--- src/rtl/accum_seq.sv ---
// Operand-burst accumulator: clears, sums exactly num_ops operands from a valid/ready
// stream, then holds the sum and a sticky carry flag on a valid/ready result port.
module accum_seq #(
  parameter int WIDTH = 8,
  parameter int CNT_W = 4,
  parameter bit SAT   = 1'b0
) (
  input  logic             clock,
  input  logic             reset_n,
  input  logic             start,
  input  logic [CNT_W-1:0] num_ops,
  input  logic             abort,
  input  logic [WIDTH-1:0] in_data,
  input  logic             in_valid,
  output logic             in_ready,
  output logic [WIDTH-1:0] res_data,
  output logic             res_valid,
  input  logic             res_ready,
  output logic             overflow,
  output logic             busy
);

  typedef enum logic [1:0] {
    S_IDLE,
    S_CLEAR,
    S_ACCUM,
    S_DONE
  } state_t;

  state_t           state;
  state_t           state_nxt;
  logic [WIDTH-1:0] acc;
  logic [CNT_W-1:0] remaining;
  logic [WIDTH:0]   sum;
  logic             beat;
  logic             last_beat;
  logic             load;

  assign sum       = {1'b0, acc} + {1'b0, in_data};
  assign beat      = (state == S_ACCUM) && in_valid;
  assign last_beat = beat && (remaining == CNT_W'(1));
  assign load      = (state == S_IDLE) && start && !abort && (num_ops != '0);

  always_ff @(posedge clock or negedge reset_n) begin
    if (!reset_n) begin
      state <= S_IDLE;
    end else begin
      state <= state_nxt;
    end
  end

  always_comb begin
    state_nxt = state;
    in_ready  = 1'b0;
    res_valid = 1'b0;
    case (state)
      S_IDLE: begin
        if (load) begin
          state_nxt = S_CLEAR;
        end
      end
      S_CLEAR: begin
        state_nxt = S_ACCUM;
      end
      S_ACCUM: begin
        in_ready = 1'b1;
        if (last_beat) begin
          state_nxt = S_DONE;
        end
      end
      S_DONE: begin
        res_valid = 1'b1;
        if (res_ready) begin
          state_nxt = S_IDLE;
        end
      end
      default: begin
        state_nxt = S_IDLE;
      end
    endcase
    // abort wins over every other transition, including res_ready in DONE
    if (abort) begin
      state_nxt = S_IDLE;
    end
  end

  // An operand offered in the abort cycle is still absorbed; only the hand-off is dropped.
  always_ff @(posedge clock or negedge reset_n) begin
    if (!reset_n) begin
      acc       <= '0;
      overflow  <= 1'b0;
      remaining <= '0;
    end else if (state == S_CLEAR) begin
      acc      <= '0;
      overflow <= 1'b0;
    end else if (beat) begin
      acc       <= (SAT && sum[WIDTH]) ? {WIDTH{1'b1}} : sum[WIDTH-1:0];
      overflow  <= overflow | sum[WIDTH];
      remaining <= remaining - CNT_W'(1);
    end else if (load) begin
      remaining <= num_ops;
    end
  end

  assign res_data = acc;
  assign busy     = (state != S_IDLE);

endmodule

--- config.mk ---
export PLATFORM = ihp-sg13g2
export DESIGN_NAME = accum_seq
export DESIGN_NICKNAME = d
export VERILOG_FILES = /design/src/rtl/accum_seq.sv
export SDC_FILE = /design/constraint.sdc
export NUM_CORES = 1
export LEC_CHECK = 0
export BUFFER_PORTS_ARGS = -buffer_cell sg13g2_buf_2
export CORE_AREA = 18 18 81 84
export DETAILED_ROUTE_END_ITERATION = 8
export DIE_AREA = 0 0 99 102
export PLACE_DENSITY = 0.78
export SLEW_MARGIN = 20
export SYNTH_ARGS = -nofsm -noshare
export SYNTH_HDL_FRONTEND = slang
export SYNTH_SLANG_ARGS = --single-unit
--- constraint.sdc ---
create_clock -name clock -period 2.7 [get_ports clock]
set_input_delay 0.27 -clock clock [delete_from_list [all_inputs] [get_ports clock]]
set_output_delay 0.27 -clock clock [all_outputs]
set_load 0.1 [all_outputs]
==> flow_summary.yaml, run 1 <==
yosys:
  post-synth-top-area-fraction_pct: 35.84
  avgSynthCellArea_um2: 13.23
  synth_cell_type_count: 29
  syn_inst: 155
  synthMostInstantiatedCell: "nor2_1"
  post_synth_most_frequent_cells: "nor2_1 (22), o21ai_1 (19), nand2_1 (16), dfrbpq_1 (15), inv_1 (13)"
  synthesis.nets: 173
  top_area_cells_in_the_synthesized_netlist: "dfrbpq_1 (36%), o21ai_1 (8.4%), nor2_1 (7.8%)"
  mapped_cell_area_um2: 2050
  synth_largest_area_cell: "dfrbpq_1"
  ys.warnings.count: 1
  postSynth.topFlopCell: "dfrbpq_1"
  synth-seq-area-share_pct: 35.84
  synth.ff_latch_count: 15
cells_and_area:
  n_antenna_cell: 0
  layout-drive-gt1-share_pct: 20.94
  layout_overhead_on_the_synthesized_area_pct: 14.51
  nNetsFinal: 210
worst_setup_path:
  worstPathMaxFanout: 6
  timing.critical_path.cells: "a22oi_1 > o21ai_1 > a22oi_1 > nor3_1 > nor3_1 > mux2_1 > nand4_1"
  r2r_cells: 7
  crit-reg2reg-capture: "res_data[7]"
  worstPathBufferInverterCount: 0
  timing.setup.critical_path_class: "reg -> reg"
  critical_path.top_delay_family: "simple AND/OR/NAND/NOR gates"
  reg2reg_setup_slack_ns: 1.37
  critical_path.slowest_cell: "dfrbpq_1"
  worst-endpoint-arrival_ns: 1.38
  critical_path.max_stage_delay_ns: 0.25
  crit_path_required_time_ns: 2.75
  source_of_the_worst_register_to_register_timing_path: "res_data[1]"
  start_kind: "flip-flop"
  critPathCaptureType: "flip-flop"
sta:
  finalSetupViolations: 0
  grt_setup_unrepaired: "false"
  fin_crit_sh_pct: 49.17
  fin_worst_skew_ns: 0.006113
  timing.fmax_mhz: 753.2
  max_fanout_violation_count: 0
  slew_viol_final: 0
  holdWs_ns: 0.2090
  worstMarginPinSlew_ns: 0.2537
  layout_min_cycle_time_ns: 1.328
  final_sum_of_negative_setup_slack_ns: 0
  hold_viol: 0
  maxSlewHeadroom_pct: 89.88
global_route:
  grt_start_max_net_pins: 9
  grt.total_usage_pct: 6.081
  grt_overflow: 0
  grt_pass1_wl_mm: 6.746
  antenna_found_initial: 0
  number_of_global_route_vias_before_repair: 1136
power_and_ir_drop:
  p_leak_uw: 0.1069
  p_per_cell_area_nw_per_um2: 322.4
  vdd_drop_max_v: 0.001248
clocking:
  cts_setup_buffers: 0
  clk_path_buf_depth: 2
  cts_hold_buffers: 0
  cts_tree: "done"
  post_cts.resized_instances: 0
  worst_setup_hold_path_clk_slew_ns: 0.05
  cts_sinks: 15
  cts_buffers: 5
  count_of_h_tree_levels_built_during_cts: 2
  clock-root-buffer: "buf_2"
  worst_skew_pair_later_pin_latency_ns: 0.18
outcome:
  outcome: "finished clean"
route:
  routed_via_density: 5.974
  drt_pass1_iterations: 4
  detail_route.wl_per_cell_um: 21.57
  detail_route.iter0.violations: 72
  final_routed_wirelength_across_all_metal_layers_mm: 4.119
  drcViolationCount: 0
  routed-via-count: 1141
  ant_nets: 0
min_path:
  whs_path_depth: 2
  hold_end: "state[0]"
  worst_hold_path_type: "in -> reg"
  hold_path_startpoint: "abort"
floorplan:
  horizontal_extent_of_the_die_um: 99
  std_cell_rows: 17
  num_io_pins: 30
  floorplan.initialDensity_pct: 51.13
  core_area_um2: 4010
  die_y_um: 102
  fp.dieArea_um2: 10100
  n_tap_cell: 0
placed_design:
  globalplace.congestion: 0.4789
  place.detailed.hpwl_mm: 3.297
  buffer_ports.inserted: 29
job:
  max-cap-violations: 0
where the power goes:
group | internal, uW | switching (uW)
registers | 359 | 35.9
logic | 76.6 | 197
clock network | 37.7 | 50.8
total | 473 | 284
final cells by class:
class | instances | area (um2)
Clock buffer | 5 | 45.36
Clock inverter | 1 | 5.443
Fill cell | 256 | 1662
Inverter | 13 | 70.76
Multi-Input combinational cell | 124 | 1199
Sequential cell | 15 | 734.8
Timing Repair Buffer | 33 | 292.1
cells by family (layout without fill, tap and decap cells):
group           count (synthesis)  after routing  share of synthesized area, %
mux                             2              2                         1.770
xor+xnor                        6              6                         4.248
compound gates                 41             41                         19.90
buf+inv                        16             52                         5.664
simple gates                   75             75                         32.57
flops                          15             15                         35.84
worst max path at each step:
stage,depth (start not counted),slack (ns),to,start
5_1_grt,7,1.24,res_data[7],res_data[1]
4_1_cts,7,1.36,res_data[7],res_data[1]
3_5_place_dp,8,1.29,res_data[7],in_data[1]
6_report,7,1.37,res_data[7],res_data[1]
3_3_place_gp,8,1.35,res_data[7],in_data[1]
2_1_floorplan,7,1.18,res_data[7],res_data[1]
placed cells by master (no fill, tap or decap), drive strengths merged:
master / netlist / routed
or3: 3 / 3
xnor2: 4 / 4
inv: 13 / 14
mux2: 2 / 2
nor2b: 1 / 1
dfrbpq: 15 / 15
nand3: 5 / 5
a21o: 3 / 3
or4: 1 / 1
nor4: 2 / 2
nor3: 9 / 9
nand3b: 3 / 3
nor2: 22 / 22
nand4: 4 / 4
nand2b: 2 / 2
nand2: 16 / 16
buf: 3 / 38
or2: 4 / 4
a21oi: 12 / 12
o21ai: 19 / 19
xor2: 2 / 2
a221oi: 2 / 2
and2: 3 / 3
a22oi: 5 / 5
state kept, by name (all words and copies together) (netlist names):
signal,flops
res_data,8
state,2
remaining,4
overflow,1
worst reg2reg max path, stage by stage, from the launching register on:
cell,delay [ns]
dfrbpq_1,0.25
a22oi_1,0.12
o21ai_1,0.14
a22oi_1,0.13
nor3_1,0.20
nor3_1,0.10
mux2_1,0.15
nand4_1,0.11
through the flow:
step / setup WS (ns) / instance area (um2) / cells / util (%) / power [uW]
after floorplan: 1.183 / 2050 / 155 / - / 606.2
after global placement: 1.348 / 2297 / 185 / 57.29 / 664.2
after detailed placement: 1.294 / 2297 / 185 / 57.29 / 671.6
after CTS: 1.363 / 2348 / 191 / 58.55 / 759.7
after global routing: 1.240 / 2348 / 191 / 58.55 / 801.7
final: 1.372 / 2348 / 191 / 58.55 / 757.0
per-layer routing:
layer | vias up | track usage, % | routed length [um]
Metal3 | 16 | 8.027 | 1564
Metal2 | 502 | 17.25 | 2463
Metal4 | 0 | 0 | 91
Metal1 | 623 | - | -
Metal5 | - | 0 | 0
(Power assumes the default switching activity.)
==> inputs of run 2 (changes only) <==
- ABC_AREA: default -> 1
- PLACE_DENSITY: 0.78 -> 0.72
- clock period: 2.7 -> 1.09 ns (I/O delays scaled with it)
==> run 2 against run 1 <==
Against the previous run:
- the run now ends with negative setup slack unresolved
- synthesized cell count fell by 15%
- synthesized area shrank 15%
- hold slack got worse by 0.15 ns
- cell count up 8.4%
- sequential power grew to 2.9 times the previous value
- critical path type unchanged
- highest routed layer unchanged
==> flow_summary.yaml, run 2 <==
power_and_ir_drop:
  share_clk_of_total_power_pct: 8.9
  power.switching_fraction_pct: 42.49
  vdd_drop_max_v: 0.008162
  cell_internal_power_uw: 1582
  p_leak_uw: 0.1123
  total_power_uw: 2750
  total_switching_power_uw: 1168
  power_frac_seq_pct: 41.7
  p_per_cell_area_nw_per_um2: 1154
  power.combinational.fraction_pct: 49.4
yosys:
  synthMostInstantiatedCell: "nand2_1"
  postSynth.topFlopCell: "dfrbpq_1"
  avgSynthCellArea_um2: 13.13
  mapped_cell_area_um2: 1733
  post-synth-top-area-fraction_pct: 42.41
  syn_inst: 132
  synth_cell_type_count: 21
  synth.ff_latch_count: 15
  ys.warnings.count: 1
  synthesis.nets: 150
  top_area_cells_in_the_synthesized_netlist: "dfrbpq_1 (42%), nand2_1 (13%), nor2_1 (7.5%)"
  post_synth_most_frequent_cells: "nand2_1 (31), nor2_1 (18), dfrbpq_1 (15), o21ai_1 (12)"
  synth_largest_area_cell: "dfrbpq_1"
  synth-seq-area-share_pct: 42.41
global_route:
  number_of_global_route_vias_before_repair: 1111
  grt.total_usage_pct: 5.955
  grt_start_max_net_pins: 9
  antenna_found_initial: 0
  grt_overflow: 0
  grt_pass1_wl_mm: 6.573
clocking:
  clock-root-buffer: "buf_2"
  cts_tree: "done"
  cts_buffers: 5
  worst_setup_hold_path_clk_slew_ns: 0.06
  clk_path_buf_depth: 2
  count_of_h_tree_levels_built_during_cts: 2
  worst_skew_pair_later_pin_latency_ns: 0.19
  cts_sinks: 15
sta:
  layout_min_cycle_time_ns: 1.215
  grt_setup_unrepaired: "true"
  maxSlewHeadroom_pct: 91.11
  finalSetupViolations: 6
  max_fanout_violation_count: 0
  slew_viol_final: 0
  worstMarginPinSlew_ns: 0.2230
  final_sum_of_negative_setup_slack_ns: -0.5437
  timing.fmax_mhz: 823.4
  fin_worst_skew_ns: 0.009128
  final_critical_path_setup_slack_ns: -0.1245
  hold_viol: 0
  fin_crit_sh_pct: 111.4
route:
  drt_pass1_iterations: 4
  routed-via-count: 1149
  detail_route.iter0.violations: 62
  routed_via_density: 5.551
  ant_nets: 0
  detailroute.wirelength.metal3_mm: 1.707
  wl_metal4_um: 390
  detail_route.wl_per_cell_um: 19.78
  final_routed_wirelength_across_all_metal_layers_mm: 4.095
  drcViolationCount: 0
  routedLengthmetal2_mm: 1.997
floorplan:
  floorplan.initialDensity_pct: 43.21
  num_io_pins: 30
  horizontal_extent_of_the_die_um: 99
  n_tap_cell: 0
  std_cell_rows: 17
  fp.dieArea_um2: 10100
  die_y_um: 102
  core_area_um2: 4010
worst_setup_path:
  worst-endpoint-arrival_ns: 1.29
  crit-reg2reg-capture: "overflow"
  timing.setup.critical_path_class: "reg -> reg"
  critical_path.slowest_cell: "dfrbpq_2"
  start_kind: "flip-flop"
  critical_path.max_stage_delay_ns: 0.20
  source_of_the_worst_register_to_register_timing_path: "res_data[1]"
  worstPathMaxFanout: 3
  cp_common_cell: "nand2_2"
  crit_path_required_time_ns: 1.17
  reg2reg_setup_slack_ns: -0.12
  timing.critical_path.cells: "nor2_2 > o21ai_1 > nand2_2 > nand2_2 > nand2_2 > nand2_2 > nand2_2 > nand2_2 > nand2_2 > nand2_2 > nand2b_2 > o21ai_1 > nand2_1 > nand2_1"
  r2r_cells: 14
  critPathCaptureType: "flip-flop"
cells_and_area:
  n_antenna_cell: 0
  design_area_um2: 2382
  layout.core_utilization_pct: 59.41
  layout_overhead_on_the_synthesized_area_pct: 37.49
  nNetsFinal: 224
  layout.cells.most_common: "buf_1"
  layout.cells.most_common_list: "buf_1 (38), buf_2 (37), nand2_1 (28)"
  largest_register_ff_count: 8
  layout-drive-gt1-share_pct: 30.43
  filler_cell_count: 237
placed_design:
  buffer_ports.inserted: 29
  globalplace.congestion: 0.5101
  postPlaceCellArea_um2: 2125
  place.detailed.hpwl_mm: 2.733
outcome:
  outcome: "finished, violations left"
  failed_checks: "negative setup slack"
min_path:
  worst_hold_path_type: "in -> reg"
  hold_end: "state[0]"
  whs_path_depth: 2
  hold_path_startpoint: "abort"
job:
  max-cap-violations: 0
-- run 2: cell count changes after synthesis, moves of 7 or more --
cell and delta:
o21ai_1 -7, nand2_2 +10, nand2_1 +15, a21oi_1 -8
-- run 2: final cells by class --
type	count	area, um2	area share [%]
clock inverter	1	5.443	0.2285
timing repair buffer	68	551.6	23.15
sequential	15	743.9	31.23
inverter	11	67.13	2.818
multi-input combinational	105	954.4	40.06
clock buffer	7	59.88	2.513
-- run 2: how the worst max path moves through the flow --
stage,from,endpoint,slack (ns)
finish,res_data[1],overflow,-0.12
global route,res_data[1],overflow,-0.21
CTS,res_data[0],overflow,-0.02
detailed placement,in_data[0],overflow,-0.02
global placement,in_data[0],overflow,0.006
floorplan,res_data[0],overflow,-0.18
-- run 2: repair_timing --
action                                  in CTS  in global routing
setup buffers                               26                  3
pin swaps                                    2                  3
hold endpoints to repair                     0                  0
resized for setup                            0                  4
hold buffers                                 0                  0
endpoints found under the setup margin       2                  6
-- run 2: cells by family (layout without fill, tap and decap cells) --
family / after synthesis / in the layout / synth area share, %
and+or+nand+nor: 82 / 82 / 39.37
AOI/OAI and AO/OA: 19 / 19 / 10.78
DFF: 15 / 15 / 42.41
buffers and inverters: 12 / 87 / 4.084
xor gates and xnor gates: 4 / 4 / 3.351
-- run 2: per-stage QoR --
step           hold WS, ns  setup slack (ns)  std cells
2_1_floorplan       0.1649           -0.1812        132
3_3_place_gp        0.2438          0.005868        174
3_5_place_dp        0.2473          -0.02334        174
4_1_cts            0.04593          -0.01950        208
5_1_grt            0.03796           -0.2116        207
6_report           0.05582           -0.1245        207
-- run 2: routing by layer --
layer | vias up | global-route usage (%) | share of wire, %
Metal2 | 489 | 15.33 | 49
Metal3 | 73 | 8.956 | 42
Metal1 | 587 | - | -
Metal4 | 0 | 0.1881 | 9.5
Metal5 | - | 0 | 0
-- run 2: power groups by stage --
stage / clock (uW) / sequential, uW / combinational [uW]
3_5_place_dp: 0 / 1160 / 1210
6_report: 245 / 1150 / 1360
5_1_grt: 282 / 1160 / 1470
4_1_cts: 253 / 1150 / 1310
2_1_floorplan: 0 / 1520 / 560
3_3_place_gp: 0 / 1150 / 1190
-- run 2: critical path: cells and delay by family, from the launching register on --
family           cells  cell delay [ns]
flip-flops           1             0.20
AND/OR/NAND/NOR     12             0.66
AO/OA/AOI/OAI        2             0.25
==> inputs of run 3 (changes only) <==
- CAP_MARGIN: default -> 20
- SETUP_SLACK_MARGIN: default -> 0.05
==> run 3 against run 2 <==
Against the previous run:
- the flow still finishes with violations (negative setup slack)
- sequential power hardly changed
- non-clock buffer count is the same
- via count decreased by 0.96%
==> flow_summary.yaml, run 3 (synthesis results as in run 2) <==
floorplan:
  n_tap_cell: 0
  horizontal_extent_of_the_die_um: 99
  core_area_um2: 4010
  fp.dieArea_um2: 10100
  num_io_pins: 30
  die_y_um: 102
  std_cell_rows: 17
  floorplan.initialDensity_pct: 43.21
power_and_ir_drop:
  cell_internal_power_uw: 1582
  total_switching_power_uw: 1168
  vdd_drop_max_v: 0.008163
  power.combinational.fraction_pct: 49.4
  power_frac_seq_pct: 41.7
  p_leak_uw: 0.1123
  share_clk_of_total_power_pct: 8.9
  power.switching_fraction_pct: 42.49
  p_per_cell_area_nw_per_um2: 1154
  total_power_uw: 2750
route:
  routedLengthmetal2_mm: 2.073
  wl_metal4_um: 324
  drt_pass1_iterations: 4
  final_routed_wirelength_across_all_metal_layers_mm: 4.103
  routed_via_density: 5.498
  detail_route.wl_per_cell_um: 19.82
  ant_nets: 0
  detailroute.wirelength.metal3_mm: 1.705
  detail_route.iter0.violations: 65
  drcViolationCount: 0
  routed-via-count: 1138
global_route:
  grt_start_max_net_pins: 9
  number_of_global_route_vias_before_repair: 1111
  globalRoutemetal2Util_pct: 15.33
  grt_pass1_wl_mm: 6.573
  antenna_found_initial: 0
  gr-usage-metal3_pct: 8.956
  grt.total_usage_pct: 5.955
  globalRoute.busiestLayer: "Metal2"
  grt_overflow: 0
  groute.layer.metal4.usage_pct: 0.1881
clocking:
  cts_tree: "done"
  clk_path_buf_depth: 2
  worst_setup_hold_path_clk_slew_ns: 0.05
  cts_hold_buffers: 0
  clock-root-buffer: "buf_2"
  worst_skew_pair_later_pin_latency_ns: 0.19
  cts_sinks: 15
  count_of_h_tree_levels_built_during_cts: 2
  cts_buffers: 5
sta:
  max_fanout_violation_count: 0
  final_sum_of_negative_setup_slack_ns: -0.5409
  slew_viol_final: 0
  finalSetupViolations: 6
  fin_worst_skew_ns: 0.008663
  final_critical_path_setup_slack_ns: -0.1204
  worstMarginPinSlew_ns: 0.2228
  grt_setup_unrepaired: "true"
  hold_viol: 0
  timing.fmax_mhz: 826.2
  maxSlewHeadroom_pct: 91.11
  fin_crit_sh_pct: 111.0
  layout_min_cycle_time_ns: 1.210
cells_and_area:
  multiInputGateArea_um2: 954.4
  layout_overhead_on_the_synthesized_area_pct: 37.49
  nNetsFinal: 224
  layout-drive-gt1-share_pct: 30.43
  design_area_um2: 2382
  largest_register_ff_count: 8
  layout.cells.most_common_list: "buf_1 (38), buf_2 (37), nand2_1 (28)"
  n_antenna_cell: 0
  filler_cell_count: 237
  area.sequential_um2: 743.9
  layout.cells.most_common: "buf_1"
placed_design:
  place.detailed.hpwl_mm: 2.733
  buffer_ports.inserted: 29
  globalplace.congestion: 0.5101
  dp_slack_ns: -0.02334
  postPlaceCellArea_um2: 2125
outcome:
  outcome: "finished, violations left"
  failed_checks: "negative setup slack"
worst_setup_path:
  start_kind: "flip-flop"
  worst-endpoint-arrival_ns: 1.29
  critPathCaptureType: "flip-flop"
  reg2reg_setup_slack_ns: -0.12
  crit_path_launch: "res_data[1]"
  source_of_the_worst_register_to_register_timing_path: "res_data[1]"
  crit_path_required_time_ns: 1.17
  worstPathMaxFanout: 3
  timing.setup.critical_path_class: "reg -> reg"
  crit-reg2reg-capture: "overflow"
  r2r_cells: 14
min_path:
  worst_hold_path_type: "in -> reg"
  whs_path_depth: 2
  hold_end: "state[0]"
  hold_path_startpoint: "abort"
job:
  max-cap-violations: 0
==> run 3: cell counts in the layout (fill, tap and decap cells not counted) <==
No cell type changed its count.
==> run 3: repair_timing <==
| action | 4_1_cts | 5_1_grt |
|---|---|---|
| resized for setup | 0 | 4 |
| endpoints found under the hold margin | 0 | 0 |
| setup buffers | 26 | 3 |
| pin swaps | 4 | 4 |
| setup endpoints to repair | 3 | 6 |
==> run 3: worst max-delay path by stage <==
| stage | to | slack, ns | cells after the start |
|---|---|---|---|
| 2_1_floorplan | overflow | -0.18 | 14 |
| 3_3_place_gp | overflow | 0.006 | 15 |
| 3_5_place_dp | overflow | -0.02 | 15 |
| 4_1_cts | overflow | -0.02 | 14 |
| 5_1_grt | overflow | -0.21 | 14 |
| 6_report | overflow | -0.12 | 14 |
==> run 3: worst max-delay path: stages, from the launching register on <==
cell      delay [ns]
dfrbpq_2        0.20
nor2_2          0.04
o21ai_1         0.16
nand2_2         0.09
nand2_2         0.05
nand2_2         0.06
nand2_2         0.05
nand2_2         0.06
nand2_2         0.05
nand2_2         0.06
nand2_2         0.06
nand2b_2        0.05
o21ai_1         0.09
nand2_1         0.06
nand2_1         0.03
==> run 3: layout make-up <==
| type | count | share of cell area (%) |
|---|---|---|
| multi-input combinational | 105 | 40.06 |
| sequential | 15 | 31.23 |
| clock inverter | 1 | 0.2285 |
| inverter | 11 | 2.818 |
| clock buffer | 7 | 2.513 |
| timing repair buffer | 68 | 23.15 |
==> run 3: layer usage <==
metal | up-vias | part of all wire (%)
Metal1 | 587 | -
Metal2 | 495 | 51
Metal3 | 56 | 42
Metal5 | - | 0
Metal4 | 0 | 7.9
==> run 3: metrics by stage <==
stage	instances	util, %	hold slack, ns
3_5_place_dp	174	52.99	0.2473
3_3_place_gp	174	52.99	0.2438
4_1_cts	208	59.32	0.04593
2_1_floorplan	132	-	0.1649
6_report	207	59.41	0.05581
5_1_grt	207	59.41	0.03796
==> run 3: power by group through the flow <==
| stage | combinational, uW | sequential, uW | clock (uW) |
|---|---|---|---|
| floorplan | 560 | 1520 | 0 |
| global placement | 1190 | 1150 | 0 |
| detailed placement | 1210 | 1160 | 0 |
| CTS | 1310 | 1150 | 253 |
| global route | 1470 | 1160 | 282 |
| finish | 1360 | 1150 | 244 |
